`config.mk`:
```
export PLATFORM = asap7
export DESIGN_NAME = payment_unit
export DESIGN_NICKNAME = d
export VERILOG_FILES = /design/src/rtl/vm_pkg.sv /design/src/rtl/sec_tick.sv /design/src/rtl/payment_unit.sv
export SDC_FILE = /design/constraint.sdc
export NUM_CORES = 1
export LEC_CHECK = 0
export BUFFER_PORTS_ARGS = -buffer_cell BUFx4_ASAP7_75t_R
export CAP_MARGIN = 40
export CORE_MARGIN = 1.2
export CORE_UTILIZATION = 50
export CORNER = TC
export CTS_BUF_LIST = BUFx16f_ASAP7_75t_R
export DETAILED_ROUTE_END_ITERATION = 10
export GPL_TIMING_DRIVEN = 0
export PLACE_DENSITY = 0.85
export SETUP_SLACK_MARGIN = 20.0
export SKIP_CTS_REPAIR_TIMING = 1
export SYNTH_ARGS = -nofsm -noshare
export SYNTH_HDL_FRONTEND = slang
export SYNTH_SLANG_ARGS = --single-unit
export TNS_END_PERCENT = 100
```
`constraint.sdc`:
```
# times in ps, capacitances in fF
create_clock -name clk -period 690 [get_ports clk]
set_input_delay 138 -clock clk [delete_from_list [all_inputs] [get_ports clk]]
set_output_delay 138 -clock clk [all_outputs]
set_load 2 [all_outputs]
```
`src/rtl/vm_pkg.sv`:
```
// Shared vending-machine definitions: payment state encoding, coin values
// and the default money width.
package vm_pkg;

    localparam int DEF_MONEY_W = 8;

    localparam int COIN_1  = 1;
    localparam int COIN_5  = 5;
    localparam int COIN_10 = 10;

    typedef enum logic [1:0] {
        PS_IDLE    = 2'd0,
        PS_COLLECT = 2'd1,
        PS_SUCCESS = 2'd2,
        PS_REFUND  = 2'd3
    } pay_state_t;

endpackage

```
`src/rtl/sec_tick.sv`:
```
// One-second tick generator: counts 0..TICK_DIV-1 and pulses tick on the wrap.
// clr restarts the count so the following second is a full one.
module sec_tick #(
    parameter int TICK_DIV = 100000000
) (
    input  logic clk,
    input  logic rst_n,
    input  logic clr,
    output logic tick
);

    localparam int CW = (TICK_DIV > 1) ? $clog2(TICK_DIV) : 1;

    logic [CW-1:0] cnt;

    // tick ignores clr so the FSM can still see a tick landing on a state change
    assign tick = (cnt == CW'(TICK_DIV - 1));

    always_ff @(posedge clk or negedge rst_n) begin
        if (!rst_n)
            cnt <= '0;
        else if (clr || tick)
            cnt <= '0;
        else
            cnt <= cnt + 1'b1;
    end

endmodule

```
`src/rtl/payment_unit.sv`:
```
// Coin collection against a latched price, with payment timeout, result
// display window and a one-cycle finish pulse back to the mode controller.
module payment_unit import vm_pkg::*; #(
    parameter int MONEY_W   = DEF_MONEY_W,
    parameter int TICK_DIV  = 100000000,
    parameter int TIMEOUT_S = 30,
    parameter int DISP_S    = 10
) (
    input  logic               clk,
    input  logic               rst_n,
    input  logic               start,
    input  logic [MONEY_W-1:0] price,
    input  logic               coin_1,
    input  logic               coin_5,
    input  logic               coin_10,
    input  logic               cancel,
    output logic [MONEY_W-1:0] money,
    output logic [MONEY_W-1:0] change,
    output logic               paid,
    output logic               fail,
    output logic               busy,
    output logic [5:0]         secs_left,
    output logic               finish
);

    pay_state_t         state, nstate;
    logic [MONEY_W-1:0] price_q, price_n, money_n, change_n;
    logic [5:0]         secs_n;
    logic               finish_n;
    logic               tick;
    logic [MONEY_W:0]   sum;
    logic [MONEY_W-1:0] sat;

    sec_tick #(.TICK_DIV(TICK_DIV)) u_tick (
        .clk  (clk),
        .rst_n(rst_n),
        .clr  (nstate != state),
        .tick (tick)
    );

    // One extra bit catches overflow; the total clamps at all-ones.
    assign sum = {1'b0, money}
               + (coin_1  ? (MONEY_W+1)'(COIN_1)  : '0)
               + (coin_5  ? (MONEY_W+1)'(COIN_5)  : '0)
               + (coin_10 ? (MONEY_W+1)'(COIN_10) : '0);
    assign sat = sum[MONEY_W] ? '1 : sum[MONEY_W-1:0];

    always_comb begin
        nstate   = state;
        price_n  = price_q;
        money_n  = money;
        change_n = change;
        secs_n   = secs_left;
        finish_n = 1'b0;
        case (state)
            PS_IDLE: begin
                if (start) begin
                    price_n = price;
                    money_n = '0;
                    secs_n  = 6'(TIMEOUT_S);
                    nstate  = PS_COLLECT;
                end
            end
            PS_COLLECT: begin
                money_n = sat;
                // A completing coin beats a same-cycle cancel or timeout.
                if (sat >= price_q) begin
                    nstate   = PS_SUCCESS;
                    change_n = sat - price_q;
                    secs_n   = 6'(DISP_S);
                end else if (cancel || (tick && secs_left == 6'd1)) begin
                    nstate   = PS_REFUND;
                    change_n = sat;
                    secs_n   = 6'(DISP_S);
                end else if (tick) begin
                    secs_n = secs_left - 6'd1;
                end
            end
            PS_SUCCESS, PS_REFUND: begin
                if (tick) begin
                    if (secs_left == 6'd1) begin
                        nstate   = PS_IDLE;
                        finish_n = 1'b1;
                        money_n  = '0;
                        change_n = '0;
                        secs_n   = '0;
                    end else begin
                        secs_n = secs_left - 6'd1;
                    end
                end
            end
            default: nstate = PS_IDLE;
        endcase
    end

    always_ff @(posedge clk or negedge rst_n) begin
        if (!rst_n) begin
            state     <= PS_IDLE;
            price_q   <= '0;
            money     <= '0;
            change    <= '0;
            secs_left <= '0;
            paid      <= 1'b0;
            fail      <= 1'b0;
            busy      <= 1'b0;
            finish    <= 1'b0;
        end else begin
            state     <= nstate;
            price_q   <= price_n;
            money     <= money_n;
            change    <= change_n;
            secs_left <= secs_n;
            paid      <= (nstate == PS_SUCCESS);
            fail      <= (nstate == PS_REFUND);
            busy      <= (nstate != PS_IDLE);
            finish    <= finish_n;
        end
    end

endmodule

```
`asap7_excerpts/config.mk`:
```
# Some lines of asap7/config.mk
# The design's config.mk overrides what is set with ?=.
export DONT_USE_CELLS          = *x1p*_ASAP7* *xp*_ASAP7*
export DONT_USE_CELLS          += SDF* ICG*
export MIN_ROUTING_LAYER       ?= M2
export MIN_CLK_ROUTING_LAYER   ?= M4
export MAX_ROUTING_LAYER       ?= M7
```
`asap7_excerpts/tech.lef`:
```
# Some lines of asap7/lef/asap7_tech_1x_201209.lef
LAYER M1
  TYPE ROUTING ;
  DIRECTION VERTICAL ;
  PITCH 0.036 ;
  WIDTH 0.018 ;
END M1
LAYER M2
  TYPE ROUTING ;
  DIRECTION HORIZONTAL ;
  WIDTH 0.018 ;
  PITCH 0.045 0.036 ;
END M2
LAYER M3
  TYPE ROUTING ;
  DIRECTION VERTICAL ;
  PITCH 0.036 ;
  WIDTH 0.018 ;
END M3
LAYER M4
  TYPE ROUTING ;
  DIRECTION HORIZONTAL ;
  PITCH 0.048 ;
  WIDTH 0.024 ;
END M4
LAYER M5
  TYPE ROUTING ;
  DIRECTION VERTICAL ;
  PITCH 0.048 ;
  WIDTH 0.024 ;
END M5
LAYER M6
  TYPE ROUTING ;
  DIRECTION HORIZONTAL ;
  PITCH 0.064 ;
  WIDTH 0.032 ;
END M6
LAYER M7
  TYPE ROUTING ;
  DIRECTION VERTICAL ;
  PITCH 0.064 ;
  WIDTH 0.032 ;
  TYPE ROUTING ;
  DIRECTION VERTICAL ;
END M7
# Some lines of asap7/lef/asap7sc7p5t_28_R_1x_220121a.lef
SITE asap7sc7p5t
  CLASS CORE ;
  SIZE 0.054 BY 0.270 ;
END asap7sc7p5t
```
`asap7_excerpts/setRC.tcl`:
```
# Some lines of asap7/setRC.tcl
# kohm/um and fF/um, for estimates until the routed wires are extracted.
set_layer_rc -layer M2 -resistance 4.62311E-02 -capacitance 1.84542E-01
set_layer_rc -layer M3 -resistance 3.63251E-02 -capacitance 1.53955E-01
set_layer_rc -layer M4 -resistance 2.03083E-02 -capacitance 1.89434E-01
set_layer_rc -layer M5 -resistance 1.93005E-02 -capacitance 1.71593E-01
set_layer_rc -layer M6 -resistance 1.18619E-02 -capacitance 1.76146E-01
set_layer_rc -layer M7 -resistance 1.25311E-02 -capacitance 1.47030E-01
set_wire_rc -signal -resistance 3.23151E-02 -capacitance 1.73323E-01
set_wire_rc -clock -resistance 5.13971E-02 -capacitance 1.44549E-01
```
`asap7_excerpts/cells.lib`:
```
/* Excerpt of the cell library that the flow read, with its values unchanged. It holds, for a
   selection of cell families, the type with the most total area after synthesis of the first run.
   Some cells of the worst setup path after layout of the first run are included. Delay tables are
   given for some arcs of that path, cut to the rows and columns near its slews and loads. Where
   several tables fit an arc's edges, the slowest sets its delay; tables that set no delay on this
   path are left out. The other tables are samples, cut to their first index points. Units and
   nominal conditions, the same in each file, are given once. Other cells, attributes and tables are
   omitted. */
/* asap7/lib/NLDM/asap7sc7p5t_AO_RVT_TT_nldm_211120.lib.gz */
library (asap7sc7p5t_AO_RVT_TT_nldm_211120) {
  delay_model : table_lookup;
  capacitive_load_unit (1,ff);
  leakage_power_unit : "1pW";
  time_unit : "1ps";
  voltage_unit : "1V";
  nom_temperature : 25;
  nom_voltage : 0.7;
  operating_conditions (PVT_0P7V_25C) {
    process : 1;
    temperature : 25;
    voltage : 0.7;
  }
  lu_table_template (delay_template_7x7_x1) {
    variable_1 : input_net_transition;
    variable_2 : total_output_net_capacitance;
  }
  cell (AO21x1_ASAP7_75t_R) {
    area : 0.08748;
    leakage_power () {
      value : 121.333;
    }
    pin (Y) {
      direction : output;
      function : "(A1 * A2) + (B)";
    }
    pin (A1) {
      direction : input;
      capacitance : 0.556025;
    }
    pin (A2) {
      direction : input;
      capacitance : 0.57002;
    }
    pin (B) {
      direction : input;
      capacitance : 0.570737;
    }
  }
  cell (AO221x1_ASAP7_75t_R) {
    area : 0.1458;
    pin (Y) {
      direction : output;
      function : "(A1 * A2) + (B1 * B2) + (C)";
      timing () {
        related_pin : "C";
        timing_sense : positive_unate;
        timing_type : combinational;
        when : "(A1 * !A2 * B1 * !B2)";
        cell_fall (delay_template_7x7_x1) {
          index_1 ("10, 20, 40");
          index_2 ("0.72, 1.44");
          values ( \
            "30.5744, 34.1732", \
            "33.0316, 36.6469", \
            "37.7708, 41.3825" \
          );
        }
      }
    }
    pin (A1) {
      direction : input;
      capacitance : 0.47191;
    }
    pin (A2) {
      direction : input;
      capacitance : 0.437606;
    }
    pin (B1) {
      direction : input;
      capacitance : 0.517836;
    }
    pin (B2) {
      direction : input;
      capacitance : 0.484954;
    }
    pin (C) {
      direction : input;
      capacitance : 0.481658;
    }
  }
}
/* asap7/lib/NLDM/asap7sc7p5t_INVBUF_RVT_TT_nldm_220122.lib.gz */
library (asap7sc7p5t_INVBUF_RVT_TT_nldm_211120) {
  lu_table_template (delay_template_7x7_x1) {
    variable_1 : input_net_transition;
    variable_2 : total_output_net_capacitance;
  }
  cell (BUFx3_ASAP7_75t_R) {
    area : 0.08748;
    pin (Y) {
      direction : output;
      function : "A";
      timing () {
        related_pin : "A";
        timing_sense : positive_unate;
        timing_type : combinational;
        cell_fall (delay_template_7x7_x1) {
          index_1 ("10, 20, 40");
          index_2 ("1.44, 2.88");
          values ( \
            "18.3329, 20.5664", \
            "22.0225, 24.2364", \
            "28.2286, 30.5576" \
          );
        }
      }
    }
    pin (A) {
      direction : input;
      capacitance : 0.62959;
    }
  }
}
/* asap7/lib/NLDM/asap7sc7p5t_SEQ_RVT_TT_nldm_220123.lib */
library (asap7sc7p5t_SEQ_RVT_TT_nldm_220123) {
  power_lut_template (passive_power_template_7x1) {
    variable_1 : input_transition_time;
  }
  cell (DFFASRHQNx1_ASAP7_75t_R) {
    area : 0.37908;
    leakage_power () {
      value : 288.555;
    }
    pin (QN) {
      direction : output;
      function : "IQN";
    }
    pin (CLK) {
      direction : input;
      capacitance : 0.462899;
      internal_power () {
        when : "(!D * !RESETN * !SETN * !QN)";
        rise_power (passive_power_template_7x1) {
          index_1 ("5, 10");
          values ( \
            "0.267014, 0.264108" \
          );
        }
      }
    }
    pin (D) {
      direction : input;
      capacitance : 0.561679;
    }
    pin (RESETN) {
      direction : input;
      capacitance : 0.73979;
    }
    pin (SETN) {
      direction : input;
      capacitance : 1.07945;
    }
    ff (IQN,IQNN) {
      clear : "!SETN";
      clocked_on : "CLK";
      next_state : "!D";
      preset : "!RESETN";
    }
  }
}
/* asap7/lib/NLDM/asap7sc7p5t_SIMPLE_RVT_TT_nldm_211120.lib.gz */
library (asap7sc7p5t_SIMPLE_RVT_TT_nldm_211120) {
  lu_table_template (delay_template_7x7_x1) {
    variable_1 : input_net_transition;
    variable_2 : total_output_net_capacitance;
  }
  cell (AND3x1_ASAP7_75t_R) {
    area : 0.08748;
    leakage_power () {
      value : 100.76;
    }
    pin (Y) {
      direction : output;
      function : "(A * B * C)";
    }
    pin (A) {
      direction : input;
      capacitance : 0.589755;
    }
    pin (B) {
      direction : input;
      capacitance : 0.553015;
    }
    pin (C) {
      direction : input;
      capacitance : 0.55229;
    }
  }
  cell (FAx1_ASAP7_75t_R) {
    area : 0.20412;
    pin (CON) {
      direction : output;
      function : "(!A * !B) + (!A * !CI) + (!B * !CI)";
      timing () {
        related_pin : "B";
        timing_sense : negative_unate;
        timing_type : combinational;
        when : "(!A * CI)";
        cell_rise (delay_template_7x7_x1) {
          index_1 ("5, 10, 20, 40");
          index_2 ("0.72, 1.44, 2.88, 5.76");
          values ( \
            "20.7294, 26.5292, 37.8687, 60.2859", \
            "22.0323, 27.8644, 39.2851, 61.7625", \
            "25.1712, 31.0582, 42.4856, 65.0766", \
            "31.3969, 37.3889, 48.8179, 71.462" \
          );
        }
      }
    }
    pin (SN) {
      direction : output;
      function : "(A * B * !CI) + (A * !B * CI) + (!A * B * CI) + (!A * !B * !CI)";
    }
    pin (A) {
      direction : input;
      capacitance : 1.82696;
    }
    pin (B) {
      direction : input;
      capacitance : 1.99671;
    }
    pin (CI) {
      direction : input;
      capacitance : 1.49446;
    }
  }
  cell (NAND2x1_ASAP7_75t_R) {
    area : 0.08748;
    leakage_power () {
      value : 91.2355;
    }
    pin (Y) {
      direction : output;
      function : "(!A) + (!B)";
    }
    pin (A) {
      direction : input;
      capacitance : 0.990183;
    }
    pin (B) {
      direction : input;
      capacitance : 0.990331;
    }
  }
  cell (NAND2x2_ASAP7_75t_R) {
    area : 0.1458;
    pin (Y) {
      direction : output;
      function : "(!A) + (!B)";
      timing () {
        related_pin : "A";
        timing_sense : negative_unate;
        timing_type : combinational;
        cell_fall (delay_template_7x7_x1) {
          index_1 ("10, 20, 40");
          index_2 ("1.44, 2.88, 5.76");
          values ( \
            "8.75903, 10.8969, 15.0795", \
            "10.524, 13.0343, 17.5274", \
            "13.0704, 16.1821, 21.4643" \
          );
        }
      }
    }
    pin (A) {
      direction : input;
      capacitance : 1.92205;
    }
    pin (B) {
      direction : input;
      capacitance : 2.03952;
    }
  }
  cell (NOR2x1_ASAP7_75t_R) {
    area : 0.08748;
    pin (Y) {
      direction : output;
      function : "(!A * !B)";
      timing () {
        related_pin : "B";
        timing_sense : negative_unate;
        timing_type : combinational;
        cell_rise (delay_template_7x7_x1) {
          index_1 ("20, 40, 80, 160");
          index_2 ("0.72, 1.44");
          values ( \
            "12.2779, 15.8252", \
            "15.6756, 20.4139", \
            "19.9003, 26.358", \
            "25.2662, 33.8815" \
          );
        }
      }
    }
    pin (A) {
      direction : input;
      capacitance : 1.00136;
    }
    pin (B) {
      direction : input;
      capacitance : 1.01718;
    }
  }
}
```
---- Use of the excerpt's cells after synthesis of the first run ----
instances and area
  cell                           count  area of all instances (sq um)
  DFFASRHQNx1                    63     23.882
  NAND2x1                        41     3.587
  AND3x1                         35     3.062
  AO21x1                         28     2.449
  NOR2x1                         10     0.875
  FAx1                           4      0.816
  AO221x1                        3      0.437
  BUFx3                          3      0.262
  NAND2x2                        1      0.146
  types not in the excerpt (28)  200    19.493
  total                          388    55.010

---- Cell delays on the worst setup path of the routed design of the first run ----
Extracted parasitics: loads include the wires, and delays are computed at the effective capacitance, not at the whole load.
launch
  path type ............................... input port to flip-flop
  arrival at the input port ............... 138.0 ps
arcs
  cell     timing arc  transitions   input wire delay (ps)  slew at the input (ps)  fanout  load (fF)  arc delay (ps)  arrival at the output (ps)
  BUFx4    A -> Y      rise -> rise  0.0                    0.1                     1       4.69       24.3            162.3
  INVx8    A -> Y      rise -> fall  0.4                    17.8                    1       2.09       7.4             170.1
  FAx1     B -> CON    fall -> rise  0.2                    6.8                     1       0.70       21.0            191.3
  INVx1    A -> Y      rise -> fall  0.0                    41.0                    1       1.58       18.5            209.9
  FAx1     CI -> CON   fall -> rise  0.1                    20.7                    3       2.96       41.1            251.2
  NOR2x1   B -> Y      rise -> fall  0.3                    72.9                    2       1.54       25.4            276.8
  AO221x1  C -> Y      fall -> fall  0.1                    27.2                    1       0.70       34.6            311.6
  BUFx3    A -> Y      fall -> fall  0.1                    12.7                    2       1.93       20.0            331.7
  AOI21x1  A2 -> Y     fall -> rise  0.2                    9.3                     4       3.36       21.6            353.5
  OR2x2    B -> Y      rise -> rise  0.5                    39.1                    2       1.93       29.4            383.3
  NOR2x1   B -> Y      rise -> fall  0.2                    15.3                    1       2.12       15.6            399.1
  FAx1     B -> CON    fall -> rise  0.1                    31.1                    2       2.49       42.8            442.0
  MAJx2    B -> Y      rise -> rise  0.3                    66.3                    1       1.54       40.3            482.6
  MAJx2    B -> Y      rise -> rise  0.2                    14.4                    3       1.93       28.4            511.3
  AO221x1  A2 -> Y     rise -> rise  0.2                    15.9                    3       3.68       41.9            553.4
  NAND2x2  A -> Y      rise -> fall  0.3                    39.3                    6       5.39       20.3            574.0
  BUFx2    A -> Y      fall -> fall  0.6                    24.8                    10      10.78      41.0            615.7
  NOR2x1   B -> Y      fall -> rise  2.7                    44.5                    1       1.37       20.5            638.9
  XNOR2x2  B -> Y      rise -> fall  0.2                    25.1                    1       0.66       37.3            676.3
  AO22x1   B1 -> Y     fall -> fall  0.1                    9.2                     1       1.15       27.8            704.2
end of the path
  arrival time ............................ 704.4 ps
  required time ........................... 728.0 ps
  path slack .............................. 23.6 ps

==> reports/metrics.yaml, run 1 <==
status: "finished, final reports clean"
area_growth_pct: 27.1
drt-total-wl_mm: 1.10
setup_viol: 0
firstDrtPassIters: 3
ys_seq_area_frac: 0.434
r2r_slack_ps: 68
dp_hpwl_um: 781
p_per_area_mw_per_mm2: 3380
final_util: 0.654
p_switching_w: 0.0000640
grt_max_degree: 64
fin_worst_skew_ps: 3.79
worstPathRequired_ps: 728
ir_worst_vdd_v: 0.00245
finalNonFillerCells: 601
min_from: "money[3]"
period_minus_slack_ps: 666
ys_top_cells_by_area: "DFFASRHQNx1 43%, NAND2x1 6.5%, AND3x1 5.6%"
ys_dominant_reg_cell: "DFFASRHQNx1"
criticalPathCategory: "in2reg"
synthArstFlopShare: 1.00
synthDominantCellAreaShare: 0.434
reg2reg_to: "change[5]"
start_util: 0.514
grt_pass1_vias: 3715
pwr-share-comb: 0.064
pwr-share-clk: 0.628
nNetsFinal: 539
rsz0062_at_grt: "no"
synth_area_per_cell_um2: 0.142
leakage_nw: 65.9
clockRootBuffer: "BUFx16f"
clock_latency_ps: 48
worstHoldEndpoint: "money[3]"
tightest_slew_ps: 172
p_int_w: 0.000173
swShare: 0.270
die_h_um: 12.9
ant_nets: 0
holdWs_ps: 61.6
maxCapViolCount: 0
clock-sinks: 63
track_usage: 0.0804
fmax_ghz: 1.50
critPathArrivalTime_ps: 704
die_area_um2: 166
die_x_um: 12.9
cp-end-kind: "flip-flop"
coreArea_um2: 107
yosys_warnings: 1
r2r_start: "money[0]"
gp_congestion: 0.555
drt_iter0_drc: 115
layout_common_cells: "63 x DFFASRHQNx1, 63 x TIEHIx1, 46 x INVx1, 41 x NAND2x1, 39 x BUFx4"
slew_headroom: 0.464
clkTransAtPathRegs_ps: 10
maxSlewViolCount: 0
post-place-cells: 566
period_share: 0.966
seq_power_share: 0.308
synth.distinct_cells: 37
clockBufferDepth: 2
drc_errors: 0
place.port_buffers: 40
synth_area_um2: 55.0
synthCells: 388
routed_via_density: 6.90
min_path_type: "reg2reg"
antennaDiodeCount: 0
hold_viol: 0
io_pins: 41
row_count: 38
htree_levels: 3
tritoncts: "done"
grt_pass1_wl_mm: 1.75
synth_top_area_cell: "DFFASRHQNx1"
worst_setup_path_start_kind: "primary input"
reg2reg_depth: 20
cp_max_fo: 10
cts_made_buffers: 9
layout-drive-gt1-share: 0.310
wire_per_inst_um: 1.82
hold_path_depth: 1
ys_ff_latch: 63
critPathLaunch: "coin_1"
grt_overflow: 0
num_vias: 4144
-- metrics by stage --
stage | setup WS (ps) | area, um^2 | total power (W) | TNS, ps
after floorplan | 7.41 | 58.1 | 0.0000823 | 0
after global placement | -68.8 | 64.4 | 0.0000882 | -1887
after detailed placement | -81.1 | 64.4 | 0.0000884 | -2420
after CTS | -34.2 | 67.9 | 0.000236 | -685
after global routing | 7.29 | 69.9 | 0.000241 | 0
final | 23.6 | 69.9 | 0.000237 | 0
-- kinds of logic after synthesis --
kind of cell	Yosys count	share of synthesized area
other cells	1	0.000795
compound gates	93	0.197
fa+ha+maj	8	0.0244
buf+inv	60	0.0549
simple gates	148	0.245
xor+xnor	15	0.0437
flops	63	0.434
-- cell type report --
| cell class | count | area [um^2] |
|---|---|---|
| fillers | 510 | 37.0 |
| multi-input cells | 264 | 28.1 |
| flip-flops and latches | 63 | 23.9 |
| repair buffers | 59 | 5.82 |
| clock buffers | 9 | 2.89 |
| tie cells | 63 | 2.76 |
| inverters | 48 | 2.48 |
| well taps | 76 | 2.22 |
| plain buffers | 12 | 1.20 |
| clock inverters | 7 | 0.598 |
-- power groups by stage --
stage | registers (W) | logic, W | clock network [W]
floorplan | 0.0000743 | 0.00000800 | 0
global placement | 0.0000743 | 0.0000139 | 0
detailed placement | 0.0000743 | 0.0000141 | 0
CTS | 0.0000730 | 0.0000141 | 0.000149
global route | 0.0000729 | 0.0000160 | 0.000152
finish | 0.0000730 | 0.0000151 | 0.000149
-- state kept, by name, summed over array words and instances (netlist names) --
name        count
busy            1
change          8
fail            1
finish          1
money           8
paid            1
price_q         8
secs_left       6
state           2
u_tick.cnt     27
-- worst max-delay path, stage by stage --
cell,delay (ps)
BUFx4,24
INVx8,7
FAx1,21
INVx1,19
FAx1,41
NOR2x1,25
AO221x1,35
BUFx3,20
AOI21x1,22
OR2x2,29
NOR2x1,16
FAx1,43
MAJx2,40
MAJx2,28
AO221x1,42
NAND2x2,20
BUFx2,41
NOR2x1,21
XNOR2x2,37
AO22x1,28
-- cells in the mapped netlist, types with 4 or more instances --
| cell | n |
|---|---|
| OR3x1 | 17 |
| XOR2x2 | 4 |
| OR4x1 | 6 |
| NOR2x1 | 10 |
| OAI21x1 | 9 |
| AND2x2 | 12 |
| OA21x2 | 15 |
| AO21x1 | 28 |
| BUFx2 | 9 |
| NAND2x1 | 41 |
| OA211x2 | 8 |
| XNOR2x2 | 11 |
| MAJx2 | 4 |
| INVx1 | 48 |
| OAI22x1 | 6 |
| OR2x2 | 14 |
| AOI21x1 | 6 |
| DFFASRHQNx1 | 63 |
| AO22x1 | 5 |
| FAx1 | 4 |
| AND3x1 | 35 |
| AND4x1 | 5 |
-- worst max path at each step --
stage	end	slack [ps]	depth (start not counted)
after floorplan	u_tick.cnt[0]	7	19
after global placement	u_tick.cnt[15]	-69	20
after detailed placement	u_tick.cnt[21]	-81	20
after CTS	u_tick.cnt[21]	-34	20
after global routing	secs_left[3]	7	20
final	change[0]	24	20
-- layer usage --
metal  routed length (um)  track usage
M7                      0            0
M6                      0            0
M5                     25       0.0225
M4                    109       0.0223
M3                    579        0.171
M2                    382        0.176
Note: power is estimated with default switching activity, not from simulation.
==> run 2: changes to the inputs <==
Settings changed: CORE_UTILIZATION 50 to 54, PLACE_DENSITY 0.85 to 0.89.
==> run 2 against run 1 <==
Compared with the run above:
- die area decreased by 6.1%
- clock power increased by 3%
- setup slack improved by 6.4 ps
- largest power group unchanged
- critical path type unchanged
- fmax increased by 0.97%
- sequential power about the same
- highest routed layer unchanged
- combinational power about the same
- clock skew increased by 1.1 ps
- cell area decreased by 0.60%
==> reports/metrics.yaml, run 2 (same netlist as run 1, synthesis figures left out) <==
layout-drive-gt1-share: 0.311  # +0.000593
grt_pass1_wl_mm: 1.77  # +1.2%
reg2reg_to: "secs_left[5]"
clockBufferDepth: 2  # unchanged
fillCellCount: 438  # -14%
criticalPathCategory: "in2reg"
clkTransAtPathRegs_ps: 11  # about the same
min_path_type: "reg2reg"
grt_overflow: 0  # unchanged
die_area_um2: 156  # -6.1%
grt_pass1_vias: 3794  # +2.1%
wire_per_inst_um: 1.86  # +1.9%
reg2reg_depth: 18  # -10%
hold_viol: 0  # unchanged
r2r_slack_ps: 66  # -2 ps
worst_setup_path_start_kind: "primary input"
dp_hpwl_um: 777  # -0.55%
setup_ws_ps: 30.0  # +6.41 ps
fin_setup_tns_ps: 0  # unchanged
ant_nets: 0  # unchanged
clock-sinks: 63  # unchanged
antennaDiodeCount: 0  # unchanged
cp_max_fo: 7  # -3
drt-total-wl_mm: 1.11  # +1.1%
firstDrtPassIters: 4  # +1
gp_congestion: 0.565  # +1.9%
leakage_nw: 65.1  # -1.2%
slew_headroom: 0.463  # -0.000715
finalNonFillerCells: 596  # -0.83%
critPathLaunch: "coin_5"
start_util: 0.563  # +0.0490
coreArea_um2: 97.6  # -8.7%
rsz0062_at_grt: "no"
htree_levels: 3  # unchanged
track_usage: 0.0875  # +0.00708
top_register: "u_tick.cnt"
die_x_um: 12.5  # -3.1%
p_per_area_mw_per_mm2: 3470  # +2.5%
hold_path_depth: 1  # unchanged
fmax_ghz: 1.52  # +0.97%
area_growth_pct: 26.3
drt_iter0_drc: 95  # -17%
clock_latency_ps: 48  # about the same
die_h_um: 12.5  # -3.1%
cts_made_buffers: 9  # unchanged
maxCapViolCount: 0  # unchanged
crit_path_end: "secs_left[5]"
tritoncts: "done"
cp-end-kind: "flip-flop"
layout_common_cells: "63 x DFFASRHQNx1, 63 x TIEHIx1, 46 x INVx1, 41 x NAND2x1, 38 x BUFx4"
worstPathRequired_ps: 727  # about the same
dp_worst_setup_slack_ps: -83.5  # -2.35 ps
tightest_slew_ps: 172  # +0.229 ps
num_vias: 4169  # +0.60%
setup_viol: 0  # unchanged
row_count: 36  # -5.3%
period_share: 0.957  # -0.00929
io_pins: 41  # unchanged
grt_max_degree: 64  # unchanged
ir_worst_vdd_v: 0.00166  # -32%
place.port_buffers: 40  # unchanged
maxSlewViolCount: 0  # unchanged
critPathArrivalTime_ps: 697  # -8 ps
post-place-cells: 562  # -0.71%
r2r_start: "money[0]"
routed_via_density: 6.99  # +1.4%
clockRootBuffer: "BUFx16f"
nNetsFinal: 538  # -0.19%
fin_worst_skew_ps: 4.92  # +1.14 ps
period_minus_slack_ps: 660  # -6.41 ps
status: "finished, final reports clean"
drc_errors: 0  # unchanged
largest_reg_flops: 27  # unchanged
-- run 2: layout make-up --
cell class,instances,area [um^2],area share
tie cells,63,2.76,0.0397
clock buffers,9,2.89,0.0416
repair buffers,58,5.76,0.0829
multi-input cells,264,28.1,0.405
flip-flops and latches,63,23.9,0.344
plain buffers,12,0.962,0.0139
well taps,72,2.10,0.0302
inverters,48,2.30,0.0332
clock inverters,7,0.700,0.0101
-- run 2: how the worst min path moves through the flow --
stage / slack [ps] / from / end
6_report: 61 / money[3] / money[3]
5_1_grt: 64 / money[3] / money[3]
4_1_cts: 62 / money[3] / money[3]
3_5_place_dp: 62 / money[3] / money[3]
3_3_place_gp: 61 / money[3] / money[3]
2_1_floorplan: 59 / money[3] / money[3]
-- run 2: where the power goes --
group | internal (W) | total (W) | switching [W]
clock network | 0.0000953 | 0.000153 | 0.0000575
registers | 0.0000728 | 0.0000729 | 0.000000120
logic | 0.00000585 | 0.0000153 | 0.00000943
-- run 2: stage by stage --
| step | hold WS [ps] | util | power (W) | cell area (um^2) |
|---|---|---|---|---|
| floorplan | 58.6 | - | 0.0000823 | 58.1 |
| global placement | 61.3 | 0.659 | 0.0000882 | 64.3 |
| detailed placement | 61.6 | 0.659 | 0.0000884 | 64.3 |
| CTS | 61.6 | 0.696 | 0.000240 | 67.9 |
| global route | 64.1 | 0.712 | 0.000247 | 69.5 |
| finish | 61.0 | 0.712 | 0.000241 | 69.5 |
-- run 2: routing by layer --
metal / wire (um) / vias to the layer above / global-route usage / share of wire
M1: - / 1524 / - / -
M2: 360 / 2265 / 0.194 / 0.32
M3: 560 / 344 / 0.181 / 0.51
M4: 163 / 36 / 0.0321 / 0.15
M5: 24 / 0 / 0.0199 / 0.022
M6: 0 / 0 / 0 / 0
M7: 0 / - / 0 / 0
-- run 2: worst max-delay path, stage by stage --
cell,delay [ps]
BUFx6f,16
INVx8,8
FAx1,21
INVx1,19
FAx1,41
NOR2x1,24
AO221x1,34
BUFx3,20
AOI21x1,29
OR2x2,33
NOR2x1,14
FAx1,37
MAJx2,38
MAJx2,26
AO221x1,41
NAND2x2,21
AO32x1,44
OA211x2,44
AO21x1,23
AO21x1,22
==> run 3: changes to the inputs <==
Settings changed: PLACE_DENSITY 0.89 to 0.86.
Clock period 690 ps to 660 ps, I/O delays scaled along.
==> run 3 against run 2 <==
Compared with the run above:
- total power is 2.8% higher
- non-clock buffer count did not move
- combinational power is 4% higher
- cell count unchanged
- clock power about the same
- count of clock-buffer cells in the layout unchanged
- setup slack lost 15 ps
- worst hold slack better by 1.2 ps
- sequential share of layout area is 0.34 points lower
- register-to-register slack got worse by 25 ps
- critical endpoint is now secs_left[1]
==> reports/metrics.yaml, run 3 (same netlist as run 1, synthesis figures left out) <==
status: "finished, final reports clean"
leakage_nw: 67.5  # +3.6%
critPathMostFrequentCell: "FAx1"
slew_headroom: 0.488  # +0.0250
clockBufferDepth: 2  # unchanged
r2r_start: "money[0]"
dp_hpwl_um: 752  # -3.3%
grt_pass1_wl_mm: 1.69  # -4.9%
crit_path_end: "secs_left[1]"
ant_nets: 0  # unchanged
io_pins: 41  # unchanged
top_register: "u_tick.cnt"
track_usage: 0.0842  # -0.00334
fin_worst_skew_ps: 3.84  # -1.08 ps
wire_per_inst_um: 1.77  # -4.7%
r2r_slack_ps: 41  # -25 ps
cts_made_buffers: 9  # unchanged
cp_max_fo: 6  # -1
clock-sinks: 63  # unchanged
p_per_area_mw_per_mm2: 3530  # +1.8%
worstPathRequired_ps: 682  # -44 ps
period_minus_slack_ps: 645
hold_viol: 0  # unchanged
start_util: 0.563  # unchanged
die_h_um: 12.5  # unchanged
grt_overflow: 0  # unchanged
tightest_slew_ps: 164  # -7.99 ps
fmax_ghz: 1.55
firstDrtPassIters: 4  # unchanged
cp-end-kind: "flip-flop"
nNetsFinal: 538  # unchanged
coreArea_um2: 97.6  # unchanged
crit_buf_inv: 5  # +1
area_growth_pct: 27.5
min_path_type: "reg2reg"
die_x_um: 12.5  # unchanged
critPathLaunch: "coin_5"
clockRootBuffer: "BUFx16f"
place.port_buffers: 40  # unchanged
grt_pass1_vias: 3621  # -4.6%
layout_common_cells: "63 x DFFASRHQNx1, 63 x TIEHIx1, 45 x INVx1, 41 x NAND2x1, 38 x BUFx4"
crit_slowest_cell: "FAx1"
routed_via_density: 6.71  # -4.0%
drt_iter0_drc: 115  # +21%
largest_reg_flops: 27  # unchanged
critPathArrivalTime_ps: 667  # -29 ps
place_area_um2: 64.3  # about the same
dp_worst_setup_slack_ps: -113  # -29.4 ps
rsz0062_at_grt: "yes"
htree_levels: 3  # unchanged
clock_latency_ps: 47  # about the same
reg2reg_to: "secs_left[1]"
num_vias: 4001  # -4.0%
final_area_um2: 70.2  # +0.99%
fin_setup_tns_ps: 0  # unchanged
gp_congestion: 0.557  # -1.4%
drt-total-wl_mm: 1.06  # -4.7%
setup_ws_ps: 15.1  # -14.9 ps
setup_viol: 0  # unchanged
ir_worst_vdd_v: 0.00152  # -8.9%
grt_max_degree: 64  # unchanged
layout-drive-gt1-share: 0.317  # +0.00573
crit_path_cell_trace: "BUFx12f > INVx11 > FAx1 > INVx1 > FAx1 > NOR2x1 > AO221x1 > BUFx3 > AOI21x1 > OR2x2 > NOR2x1 > FAx1 > MAJx2 > MAJx2 > AO221x1 > NAND2x2 > AOI21x1 > BUFx3 > OA31x2 > OAI21x1 > AOI22x1"
maxCapViolCount: 0  # unchanged
drc_errors: 0  # unchanged
die_area_um2: 156  # unchanged
tritoncts: "done"
cpPeakStageDelay_ps: 42  # -2 ps
reg2reg_depth: 19  # +1
antennaDiodeCount: 0  # unchanged
criticalPathCategory: "in2reg"
holdWs_ps: 62.2  # +1.16 ps
power_w: 0.000248  # +2.8%
cp.depth: 21  # +5.0%
maxSlewViolCount: 0  # unchanged
cp_top_family: "compound AO/OA/AOI/OAI gates"
clkTransAtPathRegs_ps: 11  # about the same
worst_setup_path_start_kind: "primary input"
period_share: 0.977
row_count: 36  # unchanged
## run 3: layout make-up
type	count	area, um^2
well taps	72	2.10
clock buffers	9	2.89
clock inverters	7	0.598
tie cells	63	2.76
repair buffers	58	6.04
fillers	458	27.5
flip-flops and latches	63	23.9
inverters	48	2.36
multi-input cells	264	28.2
plain buffers	12	1.39
## run 3: worst min-delay path by stage
stage,from,end,cells past startpoint
global placement,money[3],money[3],1
CTS,money[3],money[3],1
global route,money[3],money[3],1
detailed placement,money[3],money[3],1
finish,money[3],money[3],1
floorplan,money[3],money[3],1
## run 3: worst reg2reg max path, stage delays in order, from the launching register on
cell	delay [ps]
DFFASRHQNx1	72
FAx1	30
INVx1	18
FAx1	42
NOR2x1	25
AO221x1	34
BUFx3	20
AOI21x1	26
OR2x2	31
NOR2x1	16
FAx1	41
MAJx2	38
MAJx2	25
AO221x1	41
NAND2x2	19
AOI21x1	25
BUFx3	26
OA31x2	34
OAI21x1	16
AOI22x1	16
## run 3: per-layer routing
metal / vias up / wire [um] / GRT usage / part of all wire
M1: 1524 / - / - / -
M2: 2199 / 378 / 0.193 / 0.36
M3: 247 / 511 / 0.165 / 0.48
M4: 31 / 134 / 0.0287 / 0.13
M5: 0 / 32 / 0.0258 / 0.030
M6: 0 / 0 / 0 / 0
M7: - / 0 / 0 / 0
## run 3: power by group
part / internal [W] / leakage, nW / switching [W]
logic: 0.00000634 / 51.7 / 0.00000953
registers: 0.0000761 / 10.5 / 0.000000132
clock network: 0.0000983 / 5.29 / 0.0000574
## run 3: stage by stage
step | utilization | std cells
after floorplan | - | 450
after global placement | 0.659 | 562
after detailed placement | 0.659 | 562
after CTS | 0.695 | 578
after global routing | 0.719 | 596
final | 0.719 | 596
